## src/rtl/spi_rx_check_pkg.sv

```systemverilog
// Shared defaults, FSM encoding and SETTLE timing for the SPI receive-checker.
`timescale 1ns/1ps
package spi_rx_check_pkg;

    localparam int unsigned W_DEF      = 64;
    localparam int unsigned CW_DEF     = 16;
    localparam int unsigned SETTLE_LEN = 2;
    localparam int unsigned SETTLE_CW  = 2;

    typedef enum logic [1:0] {
        ST_IDLE    = 2'd0,
        ST_ACTIVE  = 2'd1,
        ST_SETTLE  = 2'd2,
        ST_COMPARE = 2'd3
    } state_e;

endpackage

```

## src/rtl/spi_rx_check_sync2.sv

```systemverilog
// Two-flop synchroniser for the asynchronous SPI frame strobe; resets to the idle-high level.
`timescale 1ns/1ps
module spi_rx_check_sync2 (
    input  logic clk,
    input  logic clr_n,
    input  logic d,
    output logic q
);

    logic meta;

    always_ff @(posedge clk or negedge clr_n) begin
        if (!clr_n) begin
            meta <= 1'b1;
            q    <= 1'b1;
        end else begin
            meta <= d;
            q    <= meta;
        end
    end

endmodule

```

## src/rtl/spi_rx_check.sv

```systemverilog
// Compares each received SPI frame against the expected word and keeps frame/error statistics.
// Optional feature: define SPI_RX_CHECK_BITERR_EN to add the accumulated bit-error counter.
`timescale 1ns/1ps
module spi_rx_check
    import spi_rx_check_pkg::*;
#(
    parameter int unsigned W  = W_DEF,
    parameter int unsigned CW = CW_DEF
) (
    input  logic          clk,
    input  logic          clr_n,
    input  logic          load,
    input  logic [W-1:0]  rx_dat,
    input  logic [W-1:0]  exp_dat,
    input  logic          clr_cnt,
    output logic [CW-1:0] frame_cnt,
    output logic [CW-1:0] err_cnt,
    output logic          frame_ok,
    output logic          err_sticky,
    output logic          done,
    output logic          busy
`ifdef SPI_RX_CHECK_BITERR_EN
    ,
    output logic [CW-1:0] biterr_cnt
`endif
);

    localparam logic [CW-1:0] CNT_MAX = '1;

    state_e               state_q;
    state_e               state_d;
    logic                 load_s2;
    logic                 load_s3;
    logic [1:0]           fill;
    logic                 armed;
    logic                 rise_c;
    logic                 fall_c;
    logic                 match_c;
    logic [SETTLE_CW-1:0] settle_cnt;
    logic [W-1:0]         rx_q;
    logic [W-1:0]         exp_q;

    spi_rx_check_sync2 u_sync2 (
        .clk   (clk),
        .clr_n (clr_n),
        .d     (load),
        .q     (load_s2)
    );

    // Third flop for edge detection; fill/armed suppress the fake fall a reset-to-high synchroniser
    // would show when load is already low at reset release.
    always_ff @(posedge clk or negedge clr_n) begin
        if (!clr_n) begin
            load_s3 <= 1'b1;
            fill    <= 2'd0;
            armed   <= 1'b0;
        end else begin
            load_s3 <= load_s2;
            if (fill != 2'd2) begin
                fill <= fill + 2'd1;
            end
            if (fill == 2'd2 && load_s2) begin
                armed <= 1'b1;
            end
        end
    end

    assign rise_c  = load_s2 & ~load_s3;
    assign fall_c  = load_s3 & ~load_s2;
    assign match_c = (rx_q == exp_q);

    always_ff @(posedge clk or negedge clr_n) begin
        if (!clr_n) begin
            state_q <= ST_IDLE;
        end else begin
            state_q <= state_d;
        end
    end

    always_comb begin
        state_d = state_q;
        case (state_q)
            ST_IDLE:    if (fall_c && armed) state_d = ST_ACTIVE;
            ST_ACTIVE:  if (rise_c) state_d = ST_SETTLE;
            ST_SETTLE:  if (settle_cnt == SETTLE_CW'(SETTLE_LEN - 1)) state_d = ST_COMPARE;
            ST_COMPARE: state_d = load_s2 ? ST_IDLE : ST_ACTIVE;
            default:    state_d = ST_IDLE;
        endcase
    end

    // Settle timer and data capture on the way into COMPARE.
    always_ff @(posedge clk or negedge clr_n) begin
        if (!clr_n) begin
            settle_cnt <= '0;
            rx_q       <= '0;
            exp_q      <= '0;
        end else begin
            settle_cnt <= (state_q == ST_SETTLE) ? settle_cnt + SETTLE_CW'(1) : '0;
            if (state_q == ST_SETTLE && state_d == ST_COMPARE) begin
                rx_q  <= rx_dat;
                exp_q <= exp_dat;
            end
        end
    end

    // Result and statistics; a counter clear beats a simultaneous compare update.
    always_ff @(posedge clk or negedge clr_n) begin
        if (!clr_n) begin
            frame_cnt  <= '0;
            err_cnt    <= '0;
            frame_ok   <= 1'b1;
            err_sticky <= 1'b0;
            done       <= 1'b0;
            busy       <= 1'b0;
        end else begin
            done <= (state_q == ST_COMPARE);
            busy <= (state_d == ST_ACTIVE);
            if (state_q == ST_COMPARE) begin
                frame_ok <= match_c;
            end
            if (clr_cnt) begin
                frame_cnt  <= '0;
                err_cnt    <= '0;
                err_sticky <= 1'b0;
            end else if (state_q == ST_COMPARE) begin
                if (frame_cnt != CNT_MAX) begin
                    frame_cnt <= frame_cnt + CW'(1);
                end
                if (!match_c) begin
                    err_sticky <= 1'b1;
                    if (err_cnt != CNT_MAX) begin
                        err_cnt <= err_cnt + CW'(1);
                    end
                end
            end
        end
    end

`ifdef SPI_RX_CHECK_BITERR_EN
    localparam int unsigned PW = $clog2(W + 1);
    localparam int unsigned SW = ((CW > PW) ? CW : PW) + 1;

    function automatic logic [PW-1:0] popcount(input logic [W-1:0] v);
        logic [PW-1:0] n;
        n = '0;
        for (int i = 0; i < W; i++) begin
            n = n + PW'(v[i]);
        end
        return n;
    endfunction

    logic [SW-1:0] bit_sum_c;
    assign bit_sum_c = SW'(biterr_cnt) + SW'(popcount(rx_q ^ exp_q));

    always_ff @(posedge clk or negedge clr_n) begin
        if (!clr_n) begin
            biterr_cnt <= '0;
        end else if (clr_cnt) begin
            biterr_cnt <= '0;
        end else if (state_q == ST_COMPARE) begin
            biterr_cnt <= (bit_sum_c > SW'(CNT_MAX)) ? CNT_MAX : CW'(bit_sum_c);
        end
    end
`endif

endmodule

```

## config.mk

```make
export PLATFORM = asap7
export DESIGN_NAME = spi_rx_check
export DESIGN_NICKNAME = d
export VERILOG_FILES = /design/src/rtl/spi_rx_check_pkg.sv /design/src/rtl/spi_rx_check_sync2.sv /design/src/rtl/spi_rx_check.sv
export SDC_FILE = /design/constraint.sdc
export NUM_CORES = 1
export LEC_CHECK = 0
export BUFFER_PORTS_ARGS = -buffer_cell BUFx2_ASAP7_75t_R
export CORE_MARGIN = 1
export CORE_UTILIZATION = 51
export CORNER = BC
export DETAILED_ROUTE_END_ITERATION = 8
export PLACE_DENSITY = 0.75
export SLEW_MARGIN = 0
export SYNTH_ARGS = -nofsm -noshare
export SYNTH_HDL_FRONTEND = slang
export SYNTH_SLANG_ARGS = --single-unit
```

## constraint.sdc

```tcl
# times in ps, capacitances in fF
create_clock -name clk -period 255 [get_ports clk]
set_input_delay 76.5 -clock clk [delete_from_list [all_inputs] [get_ports clk]]
set_output_delay 76.5 -clock clk [all_outputs]
set_load 1 [all_outputs]
```

### Word level (Yosys, flattened, before mapping)

Index checks and enable logic that the tools add are counted.

* bits in registers: 174
* output and inout bits: 36

* equal/unequal tests: 12
* bitwise operators: 4
* multiplexer cells: 16
* add/subtract/negate cells: 4
* reductions and logical operators: 10

Operators with widths (number)
* $mux 16: 7
* $eq 64x64->1: 1
* $add 16x1->16 const B: 2
* $ne 16x16->1 const B: 2
* $eq 2x2->1 const B: 4
* $mux 2: 4
* $pmux 2 s4: 1
* $eq 2x1->1 const B: 3
* $reduce_bool 2->1: 3
* $add 2x1->2 const B: 2
* $mux 1: 4
* $ne 2x2->1 const B: 2
* $reduce_and 2->1: 2
* $logic_and 1x1->1: 3
* $reduce_and 3->1: 1
* $and 1x1->1: 2
* $logic_not 2->1: 1
* $not 1->1: 2

### Depth between registers and ports, before layout

Gate-level depths: netlist of run 1.

* word-level depth: 7
* mapped depth: 8
* gate-level depth less buffers: 7

### By module

From an unflattened synthesis of run 1, not the netlist that was laid out.

* cells, all modules: 724
* area total of the unflattened synthesis: 118.579 µm²

By module, submodules not included
* spi_rx_check: area each 117.631 µm², instances 1, cells each 719
* spi_rx_check_sync2: area each 0.948 µm², instances 1, cells each 5

### Worst setup path after synthesis of run 1

OpenSTA, ideal clock, no wires.

* path type: register to register
* start point: register err_cnt[0]
* end point: register err_cnt[0]
* clock period less this slack: 252.2 ps
* setup time: 14.8 ps
* path buffers: 1
* stages on the path, launching flop included: 9
* slack: 2.8 ps
* data arrival time: 237.4 ps
* cells stage by stage: DFFASRHQNx1 -> OR5x1 -> OR3x1 -> OR4x1 -> OA21x2 -> OA21x2 -> BUFx6f -> NAND2x2 -> AND3x2

* word-level cells in the longest chain between the ends: 5
* elaborated cells between the ends (all ways): 8
* classes of those cells: add/sub (1); eq/ne (1); mux (4); reduce/logical (2)

RTL lines
* from (decl): line spi_rx_check.sv:17 `output logic [CW-1:0] err_cnt,`
* from (signal assigned): line spi_rx_check.sv:132 `err_cnt <= err_cnt + CW'(1);`
* $add 16x1->16: line spi_rx_check.sv:132
* $mux 16: line spi_rx_check.sv:131 `if (err_cnt != CNT_MAX) begin`
* $mux 16: line spi_rx_check.sv:129 `if (!match_c) begin`
* $mux 16: line spi_rx_check.sv:125 `end else if (state_q == ST_COMPARE) begin`
* $mux 16: line spi_rx_check.sv:121 `if (clr_cnt) begin`

Parallel ways exist; a longest one is shown, timed or not. The select of a mux whose other input is x is not followed.
A chain may end at the register's enable or synchronous reset.

### Worst setup path after layout of run 1

* start point: register rx_q[35]
* end point: register err_cnt[11]

* word-level cells in the longest chain between the ends: 3

RTL lines
* from (decl): line spi_rx_check.sv:40 `logic [W-1:0] rx_q;`
* from (signal assigned): line spi_rx_check.sv:100 `rx_q <= rx_dat;`
* $eq 64x64->1: line spi_rx_check.sv:70 `assign match_c = (rx_q == exp_q);`
* $ne 2x2->1 (no line)
* $reduce_and 3->1 (no line)

Every way passes these cells.

==> impl_summary.md, run 1 <==
Die
In this run the vertical extent of the chip is ~17 microns. Pin placement for this block handled about 170 I/O pins. The overall die width is 17.3 microns. The die covers 298 sq um. The total core area is between 200 and 250 sq um. The starting density of the core is just over 50%.

The initialized floorplan defines 56 standard-cell rows.

Route
The number of violations reported at the end of detailed-routing iteration 0 is between 200 and 250. The average detailed-routed wire length per instance is just under 2 microns. The number of vias per cell after detailed routing is 6.50. The wire length after detailed routing is ~2.4 mm. The routed layout has 8010 vias. The first-pass iteration count of the detailed router is 4. In the routed design, unresolved DRC markers number 0. Once detail routing completed, the nets flagged for antenna violations numbered 0.

Flow run
The number of maximum-capacitance violations is 0.

Setup path
STA classifies the critical path startpoint as a flip-flop. The worst setup path is of the flip-flop to flip-flop kind. For the worst setup path, the data arrival time is between 300 and 400 ps. Among the stages of the critical path, the cell type that occurs most often is OR4x1. The maximum fanout along the worst path is 8. The slowest cell on the critical path is DFFASRHQNx1.

STA puts the critical path data required time at slightly above 300 ps. Traced cell by cell, the critical path runs through XOR2x2, OR4x1, OR5x1, OR4x1, BUFx3, OA21x2, AO21x1, OA211x2. The largest single stage delay on the critical path is 47 ps. The worst setup path is captured at a flip-flop.

Clock tree
The total clock sinks is roughly 170. TritonCTS built the clock tree. At the later pin of the worst-skew pair, clock insertion delay measures 65 ps.

The total CTS buffers is 17. In this run the number of H-tree levels came out at 4. The number of instances resized during post-cts repair is 0. The tree is rooted in a BUFx4. The clock passes through at most 2 buffers. The number of hold-repair buffers added at the cts stage is 0. The clock-pin slew on the worst setup and hold paths is 15 ps.

STA
The hold violation count in the final report came to 0. The number of pins exceeding their max-slew limit in the final report was 0. The setup skew after layout is roughly 6.8 ps. The worst slew margin relative to its limit is roughly two thirds. The final worst-path cycle share is a little over nine tenths. The final-layout worst hold slack is between 10 and 15 ps. Setup violations remaining at the end of the flow were counted as 0. Based on the critical path, the design can be clocked at up to about 4000 MHz. At the pin with the least slew margin, the transition time is 112 ps.

The routed design could run at a clock period as short as about 250 ps. Setup repair after global routing could not meet its margin everywhere.

Logic synthesis
The combinational family with the most area after synthesis is simple AND/OR/NAND/NOR gates. For this run, the number of Yosys warnings is 1. The number of register bits inferred by synthesis is between 150 and 200. After technology mapping, the gate count stands at 727. The share of the synthesized area in compound gates (AO/OA/AOI/OAI) is about an eighth. The unique cell type count in the Yosys netlist is 29.

The average instance in the mapped netlist occupies 0.164 sq um. Of the total synthesized cell area, the portion taken by AND, OR, NAND and NOR gates is around 18%. The sequential share of the synthesized area is 55.5%. Summing the areas of all fa, ha and maj instances in the mapped netlist gives 0% of the synthesized area.

After synthesis the cells add up to roughly 120 sq um. The synthesized netlist devotes roughly a tenth of its cell area to XOR and XNOR gates.

Global route
The global-route wire length before repair is 3.82 mm. Global routing used 9.96% of the available tracks across all layers. The maximum number of pins on one net before global-route repair is 40. The number of global-route vias before repair is between 7000 and 8000.

The total congestion overflow is 0.

Place
The detailed placement HPWL is 1.86 mm. At the end of routability-driven placement, the weighted congestion stood at 0.557. The number of I/O port buffers is between 150 and 200.

The placed cell area is between 100 and 150 sq um.

Final layout
Counting the fill cells in the layout gives 1218. The finished layout cell area is 150 sq um. For this run, the post-layout net count is about 1200. The storage element area is between 60 and 70 sq um. Cells with a size suffix above 1 make up roughly 32% of the layout. Relative to the synthesized area, the layout overhead comes to 26.6%.

The number of antenna diodes in the final layout is 0. The library cells used most frequently in the layout, excluding fill and tap cells, are 174 x DFFASRHQNx1, 174 x TIEHIx1, 166 x BUFx2, 142 x AO21x1, 136 x NOR2x1. The area occupied by multi-input gates is slightly below 50 sq um.

Pwr
IR analysis of the VDD net gives a maximum drop of 6.85 mV. The power density normalized to cell area is around 23000 mW/mm^2. For this design the static power due to leakage is between 70 and 80 nW.

Hold path
The min-delay analysis places its worst path in the category input port to flip-flop.

Outcome
The flow ran to the end, and the final reports show no timing, DRC or antenna violations.
-- layer usage --
layer	share of wire, %	wire length [microns]	vias to the layer above	GRT usage [%]
M1	-	-	3006	-
M3	49	1180	530	19.7
M5	4.4	107	4	3.19
M4	11	265	98	3.27
M7	0	0	-	0
M2	35	851	4372	23.1
M6	0	0	0	0
-- worst max-delay path: cells and delay by family (launching register included) --
family,cells,cell delay [ps]
AO/OA/AOI/OAI,3,72
XOR/XNOR,1,23
buffers and inverters,1,16
flip-flops,1,47
AND/OR/NAND/NOR,3,83
-- final timing paths --
check                             start             to  slack [ps]  cells past startpoint
max                            rx_q[35]    err_cnt[11]           4                      8
min                                load   u_sync2.meta          13                      1
max reg2reg                    rx_q[35]    err_cnt[11]           4                      8
min reg2reg                u_sync2.meta      u_sync2.q          32                      1
max in group asynchronous         clr_n       rx_q[19]         150                      2
min in group asynchronous         clr_n  frame_cnt[12]          20                      1
-- stage by stage --
stage               instances  setup WS (ps)  power, mW  utilization, %  setup TNS (ps)
finish                   1233           3.55       3.40            65.3               0
global route             1233          -3.08       3.50            65.3           -12.4
global placement         1190           5.06       2.50            62.5               0
detailed placement       1190          0.487       2.51            62.5               0
CTS                      1226         0.0945       3.39            65.1               0
floorplan                 900           2.79       2.31               -               0
-- state kept, by name (all words and copies together) (netlist names) --
name	count
armed	1
busy	1
done	1
err_cnt	16
err_sticky	1
exp_q	64
fill	2
frame_cnt	16
frame_ok	1
load_s3	1
rx_q	64
settle_cnt	2
state_q	2
u_sync2.meta	1
u_sync2.q	1
-- final cells by class --
| cell class | instances | area share, % |
|---|---|---|
| inverters | 47 | 1.37 |
| clock buffers | 19 | 2.51 |
| flip-flops and latches | 174 | 43.8 |
| repair buffers | 224 | 11.8 |
| clock inverters | 13 | 1.25 |
| well taps | 112 | 2.17 |
| multi-input cells | 470 | 32.0 |
| tie cells | 174 | 5.06 |
-- cells in the mapped netlist (all sizes together) --
cell / number / area, sq um
OR5: 12 / 1.40
DFFASRHQN: 174 / 66.0
AO31: 2 / 0.467
INV: 47 / 2.06
AND5: 3 / 0.350
AOI211: 2 / 0.350
OAI21: 2 / 0.233
BUF: 36 / 2.71
AND4: 3 / 0.306
AND3: 16 / 1.47
NAND2: 13 / 1.20
OA21: 9 / 0.919
AND2: 6 / 0.525
XNOR2: 4 / 0.642
TIEHI: 1 / 0.0437
OR4: 24 / 2.45
NOR2: 136 / 11.9
AOI21: 6 / 0.700
OA211: 5 / 0.583
OR3: 12 / 1.05
AO21: 142 / 12.4
NAND3: 1 / 0.160
OR2: 5 / 0.437
XOR2: 65 / 10.4
AO32: 1 / 0.117
-- report_power, final --
part | leakage, nW | switching [mW] | internal, mW | total [mW]
clock network | 4.56 | 0.428 | 0.450 | 0.879
logic | 51.9 | 0.411 | 0.750 | 1.16
registers | 18.3 | 0.225 | 1.13 | 1.36
total | 74.7 | 1.06 | 2.33 | 3.40
-- logic make-up after synthesis --
family | Yosys count
compound gates | 169
xor+xnor | 69
buf+inv | 83
flops | 174
other cells | 1
simple gates | 231
-- what timing repair did --
item | CTS | global route
setup endpoints to repair | 8 | 9
pin swaps | 1 | 3
cloned | 1 | 0
setup buffers | 3 | 7
Note: power is estimated with default switching activity, not from simulation.
==> run 2, diff against run 1 <==
REMOVE_ABC_BUFFERS = 1   (was unset)
==> run 2 against run 1 <==
Against the previous run:
- sequential share of layout area grew 0.094 points
- worst hold slack worse by 1.2 ps
- clock skew shrank 1.2 ps
- global-route usage down 0.95 points
- maximum frequency is 0.64% lower
- count of clock-buffer cells in the layout did not move
- first-iteration DRC count is 14% higher
- clock power is 2% higher
- critical endpoint is now err_cnt[4]
==> impl_summary.md, run 2 (synthesized netlist as in run 1, its figures left out) <==
Final layout
The fraction of layout cells with a size suffix above 1 is 31.4% (-0.67 points). The top cell types in the final layout, fill and taps aside, are 174 x DFFASRHQNx1, 174 x TIEHIx1, 166 x BUFx2, 142 x AO21x1, 136 x NOR2x1. The area occupied by multi-input gates was 48.2 sq um (unchanged).

The number of nets at the end of the flow was 1229 (-0.89%). The largest registers in the layout are exp_q (64), rx_q (64). The fill cell instance count of the final layout is 1219 (+0.082%). The storage element area came to 66.0 sq um (unchanged). The area added between synthesis and finish is 26.3%. The post-route non-filler standard cell count is 1222 (-0.89%). The end-of-flow core utilization is 65.2% (-0.14 points).

The number of inserted diodes is 0 (unchanged).

STA
The final critical path time including I/O delays and setup is 253 ps (+1.62 ps). The number of pins exceeding their max-slew limit in the final report is 0 (unchanged). The hold violation count in the final report was 0 (unchanged). The worst slew margin relative to its limit is 54.6% (-10 points). The maximum frequency from static timing analysis is 3950 MHz (-0.64%). The final-layout worst hold slack is 12.3 ps (-1.18 ps). Setup repair after global routing could not meet its margin everywhere. The final worst-path cycle share is 99.2% (+0.63 points). The setup TNS after final layout is 0 ps (unchanged). The count of endpoints failing setup in the final report came to 0 (unchanged). The actual slew at the worst max-slew pin was 145 ps (+33.2 ps). The setup skew after layout is 5.56 ps (-1.24 ps).

Route
The remaining number of nets flagged by the antenna check after routing is 0 (unchanged). The total routed wire length on the M2 layer is 817 microns (-4.0%). The first-pass iteration count of the detailed router was 4 (unchanged).

The M4 layer wire length in the routed design is 220 microns (-17%). The number of violations reported at the end of detailed-routing iteration 0 is 253 (+14%). The residual DRC count is 0 (unchanged). The number of vias per cell after detailed routing was 6.41 (-1.3%).

The routed length on M3 is 1.07 mm (-9.1%). The wire length after detailed routing is 2.20 mm (-8.8%). The average detailed-routed wire length per instance is 1.80 microns (-7.9%). The number of vias after detailed routing is 7836 (-2.2%).

Clock tree
The H-tree depth reported by CTS is 4 (unchanged). The clock tree root driver cell is BUFx4. The CTS tree is built. The total CTS buffers was 17 (unchanged).

The number of instances resized during post-cts repair is 0 (unchanged). The later-pin clock latency in the skew report is 65 ps (about the same). The number of buffers between clock root and the deepest sink came to 2 (unchanged). The clock-pin slew on the worst setup and hold paths was 15 ps (about the same). The total clock sinks is 174 (unchanged).

Global route
The number of global-route vias before repair is 7503 (-1.8%). The all-layer global routing usage is 9.01% (-0.95 points). The maximum number of pins on one net before global-route repair is 97 (+140%). The global-route wire length before repair was 3.53 mm (-7.5%). The total congestion overflow is 0 (unchanged).

Pwr
The power density normalized to cell area is 22500 mW/mm^2 (-0.43%). The internal cell power is 2.33 mW (-0.17%). The share of total power consumed by net switching is 31.0% (-0.33 points). The combinational group share of total power was 33.4% (-0.8 points). The leakage power was 74.2 nW (-0.70%).

The total power consumption of the routed design is 3.37 mW (-0.64%). The maximum vdd ir drop is 7.57 mV (+11%). The sequential power share was 40.2% (+0.2 points).

The power spent charging and discharging nets came to 1.05 mW (-1.7%). The fraction of power consumed by the clock network came to 26.5% (+0.6 points).

Setup path
The worst setup path is captured at a flip-flop. The maximum fanout along the worst path is 8 (unchanged). The worst endpoint data arrival time is 301 ps (-7 ps).

The startpoint type of the worst setup path is a flip-flop. The required time at the endpoint of the critical path is 303 ps (-8 ps). The critical path is of the flip-flop to flip-flop type.

Die
The number of placement rows is 56 (unchanged). The height of the die was 17.3 microns (unchanged). The starting density of the core is 51.6% (unchanged). The total core area is 230 sq um (unchanged). The count of pins on the block boundary is 168 (unchanged). The overall die width is 17.3 microns (unchanged).

The total die area is 298 sq um (unchanged).

Flow run
The number of maximum-capacitance violations is 0 (unchanged).

Place
The detailed placement HPWL is 1.64 mm (-12%). The final RePlAce weighted congestion is 0.553 (-0.88%). The number of placed cells counting well taps is 1178 (-1.0%).

The number of I/O port buffers is 167 (unchanged).

Outcome
The flow ran to the end, and the final reports show no timing, DRC or antenna violations.

Hold path
The class of the worst hold path is input port to flip-flop.
==> run 2: cell count changes in the layout (fill, tap and decap cells not counted), sizes merged <==
cell,change
CKINVDC,+1
BUF,-11
INV,-1
==> run 2: what timing repair did <==
item                       CTS  global route
setup endpoints to repair    0             9
setup buffers                0            11
hold buffers                 0             0
hold endpoints to repair     0             0
==> run 2: through the flow <==
step	cell area (sq um)	setup slack, ps
4_1_cts	149	1.77
3_3_place_gp	143	10.2
5_1_grt	150	-2.53
3_5_place_dp	143	6.33
2_1_floorplan	124	-511
6_report	150	1.93
==> run 2: routing by layer <==
metal,up-vias,track usage (%),share of wire (%)
M1,2984,-,-
M2,4258,21.5,37
M3,500,17.5,49
M4,94,2.89,10
M5,0,2.78,3.8
M6,0,0,0
M7,-,0,0
==> run 2: critical path, cell delays in order, from the launching register on <==
cell and delay (ps):
DFFASRHQNx1 47, XOR2x2 23, OR4x1 25, OR5x1 30, OR4x1 35, BUFx3 18, OAI21x1 14, BUFx3 21
OA211x2 21
==> run 2: power groups by stage <==
stage | clock network (mW) | registers, mW | logic (mW)
after floorplan | 0 | 1.36 | 0.981
after global placement | 0 | 1.37 | 1.09
after detailed placement | 0 | 1.38 | 1.10
after CTS | 0.902 | 1.36 | 1.10
after global routing | 0.933 | 1.37 | 1.18
final | 0.893 | 1.36 | 1.13
==> run 2: layout make-up <==
cell class / count / area share (%)
sequential: 174 / 43.9
multi-input combinational: 470 / 32.1
timing repair buffer: 213 / 11.3
tie: 174 / 5.07
clock buffer: 19 / 2.48
tap: 112 / 2.18
clock inverter: 13 / 1.52
inverter: 47 / 1.37
==> run 2: path summary, 6_finish.rpt <==
check                             start      endpoint  slack, ps  cells after the start
min in group asynchronous         clr_n  frame_cnt[3]         18                      1
min                                load  u_sync2.meta         12                      1
max                            rx_q[55]    err_cnt[4]          2                      8
min reg2reg                u_sync2.meta     u_sync2.q         32                      1
max reg2reg                    rx_q[55]    err_cnt[4]          2                      8
max in group asynchronous         clr_n      rx_q[23]        153                      2
==> run 3, diff against run 2 <==
CORE_UTILIZATION = 50   (was 51)
PLACE_DENSITY = 0.74   (was 0.75)
==> run 3 against run 2 <==
Against the previous run:
- register-to-register slack improved by 2 ps
- sequential share of layout area rose by 0.52 points
- global-route usage fell by 0.19 points
- via count fell by 1.7%
- non-clock buffer count fell by 6
- count of clock-buffer cells in the layout rose by 2
- worst setup slack improved by 2.2 ps
- largest power group unchanged
- highest routed layer unchanged
==> impl_summary.md, run 3 (synthesized netlist as in run 1, its figures left out) <==
Place
The placed cell area came to 143 sq um (-0.18%). The detailed placement HPWL is 1.61 mm (-2.0%). The pre-CTS setup slack was 1.91 ps (-4.43 ps). The number of placed cells counting well taps came to 1179 (+0.085%).

The number of I/O port buffers came to 167 (unchanged). The final RePlAce weighted congestion is 0.554 (+0.24%).

Final layout
The end-of-flow core utilization is 63.8% (-1.4 points). The number of nets at the end of the flow is 1223 (-0.49%). The fill cell instance count of the final layout came to 1232 (+1.1%). The finished layout cell area is 148 sq um (-1.2%). The post-route non-filler standard cell count is 1215 (-0.57%).

The area added between synthesis and finish is 24.8%. The fraction of layout cells with a size suffix above 1 was 31.2% (-0.25 points). The library cells used most frequently in the layout, excluding fill and tap cells, are 174 x DFFASRHQNx1, 174 x TIEHIx1, 166 x BUFx2, 142 x AO21x1, 136 x NOR2x1. The number of inserted diodes is 0 (unchanged).

The largest registers in the layout are exp_q (64), rx_q (64).

Global route
The maximum number of pins on one net before global-route repair is 54 (-44%). The total congestion overflow is 0 (unchanged). The all-layer global routing usage is 8.83% (-0.19 points).

The global-route wire length before repair is 3.47 mm (-1.8%). The number of global-route vias before repair came to 7395 (-1.4%).

Setup path
The slowest cell on the critical path is DFFASRHQNx1. The startpoint-to-endpoint class of the critical path is flip-flop to flip-flop. The maximum fanout along the worst path is 8 (unchanged). The worst endpoint data arrival time is 306 ps (+5 ps).

The worst path buffer plus inverter count came to 0 (-2). The largest incremental delay on the critical path is 47 ps (about the same). Broken down by cell family, the worst path's largest delay share belongs to simple AND/OR/NAND/NOR gates. STA classifies the critical path endpoint as a flip-flop. The critical path goes through XOR2x2, OR4x1, OR4x1, OR4x2, OA21x2, AO21x1, OA211x2. The required time at the endpoint of the critical path came to 310 ps (+7 ps). The most numerous cell on the critical path is OR4x1. The worst setup path is launched from a flip-flop.

Pwr
The fraction of power consumed by the clock network is 26.3% (-0.2 points). The internal cell power came to 2.36 mW (+1.2%). The combinational group share of total power is 33.3% (about the same). The power density normalized to cell area is 22600 mW/mm^2 (+0.58%). The leakage power is 72.9 nW (-1.8%). The power spent charging and discharging nets was 999 uW (-4.6%). The maximum vdd ir drop came to 6.91 mV (-8.7%). The sequential power share is 40.4% (+0.2 points). The share of total power consumed by net switching is 29.8% (-1.2 points).

STA
The hold violation count in the final report was 0 (unchanged). The number of pins exceeding their max-slew limit in the final report is 0 (unchanged). The final critical path time including I/O delays and setup came to 251 ps (-2.17 ps). The setup skew after layout is 4.60 ps (-0.955 ps). The count of endpoints failing setup in the final report was 0 (unchanged). The setup slack after layout is 4.10 ps (+2.17 ps). The actual slew at the worst max-slew pin was 105 ps (-40.4 ps). The worst slew margin relative to its limit is 67.2% (+13 points). The final worst-path cycle share is 98.4% (-0.85 points). The maximum frequency from static timing analysis is 3990 MHz (+0.86%).

Route
The number of violations reported at the end of detailed-routing iteration 0 came to 300 (+19%). The number of vias after detailed routing is 7706 (-1.7%). The number of vias per cell after detailed routing was 6.34 (-1.1%).

The wire length after detailed routing is 2.15 mm (-2.0%). The residual DRC count was 0 (unchanged). The first-pass iteration count of the detailed router is 4 (unchanged). The average detailed-routed wire length per instance is 1.77 microns (-1.4%). The remaining number of nets flagged by the antenna check after routing came to 0 (unchanged).

Die
The height of the die is 17.4 microns (+0.88%). The count of pins on the block boundary is 168 (unchanged). The starting density of the core is 51.1% (-0.54 points). The total core area is 233 sq um (+1.1%). The number of placement rows is 56 (unchanged).

The overall die width is 17.4 microns (+0.88%). The total die area is 303 sq um (+1.8%).

Clock tree
The total clock sinks is 174 (unchanged). The H-tree depth reported by CTS is 4 (unchanged). The number of buffers between clock root and the deepest sink is 2 (unchanged).

The later-pin clock latency in the skew report is 63 ps (-2 ps). The clock-pin slew on the worst setup and hold paths is 14 ps (about the same). The clock tree root driver cell is BUFx4. The CTS tree is built. The total CTS buffers is 17 (unchanged).

The number of hold-repair buffers added at the cts stage was 0 (unchanged).

Outcome
The run finished with clean final reports.

Flow run
The number of maximum-capacitance violations is 0 (unchanged).

Hold path
The path class of the tightest hold or removal check is input port to flip-flop.
## run 3: cell types whose count changed in the layout (fill, tap and decap cells not counted)
| cell | delta |
|---|---|
| OR4x2 | +2 |
| INVx3 | +2 |
| OR4x1 | -2 |
| BUFx24 | -1 |
| BUFx3 | -5 |
| CKINVDCx6p67 | -4 |
| INVx5 | -3 |
| BUFx12 | +2 |
| INVx4 | +2 |
## run 3: layer usage
layer  GRT usage, %  vias to the layer above  wire, microns
M6                0                        0              0
M7                0                        -              0
M4             3.06                      100            216
M1                -                     2971              -
M3             16.8                      447           1020
M2             20.6                     4188            807
M5             3.25                        0            103
## run 3: path summary, 6_finish.rpt
check	start	end	slack, ps	cells past startpoint
max	exp_q[60]	err_cnt[4]	4	7
min	load	u_sync2.meta	13	1
max reg2reg	exp_q[60]	err_cnt[4]	4	7
min reg2reg	u_sync2.meta	u_sync2.q	31	1
max in group asynchronous	clr_n	rx_q[41]	156	2
min in group asynchronous	clr_n	frame_cnt[3]	17	1
## run 3: what timing repair did
| item | 4_1_cts | 5_1_grt |
|---|---|---|
| setup buffers | 1 | 3 |
| gates cloned | 1 | 0 |
| setup endpoints to repair | 8 | 6 |
| gates resized for setup | 0 | 2 |
| pin swaps | 0 | 4 |
## run 3: worst register-to-register path: cells and delay by family, from the launching register on
family / cells / stage delay (ps)
and+or+nand+nor: 3 / 94
AOI/OAI and AO/OA: 3 / 80
DFF: 1 / 47
xor gates and xnor gates: 1 / 22
## run 3: cell type report
cell class	count	area (sq um)	area share [%]
clock inverter	10	0.904	0.609
sequential	174	66.0	44.5
inverter	47	2.06	1.39
tap	112	3.27	2.20
tie	174	7.61	5.13
multi-input combinational	470	48.2	32.5
timing repair buffer	207	16.2	10.9
clock buffer	21	4.18	2.82
## run 3: power groups by stage
stage	Sequential (mW)	Clock [mW]	Combinational, mW
detailed placement	1.37	0	1.10
global route	1.37	0.925	1.17
global placement	1.37	0	1.10
finish	1.35	0.883	1.12
CTS	1.36	0.895	1.11
floorplan	1.36	0	0.981
## run 3: metrics by stage
stage	setup TNS (ps)	power [mW]	hold slack [ps]
after detailed placement	0	2.48	31.7
after CTS	0	3.36	10.6
after global routing	-0.748	3.46	8.47
after global placement	0	2.47	31.5
after floorplan	-64843	2.34	30.8
final	0	3.35	13.4
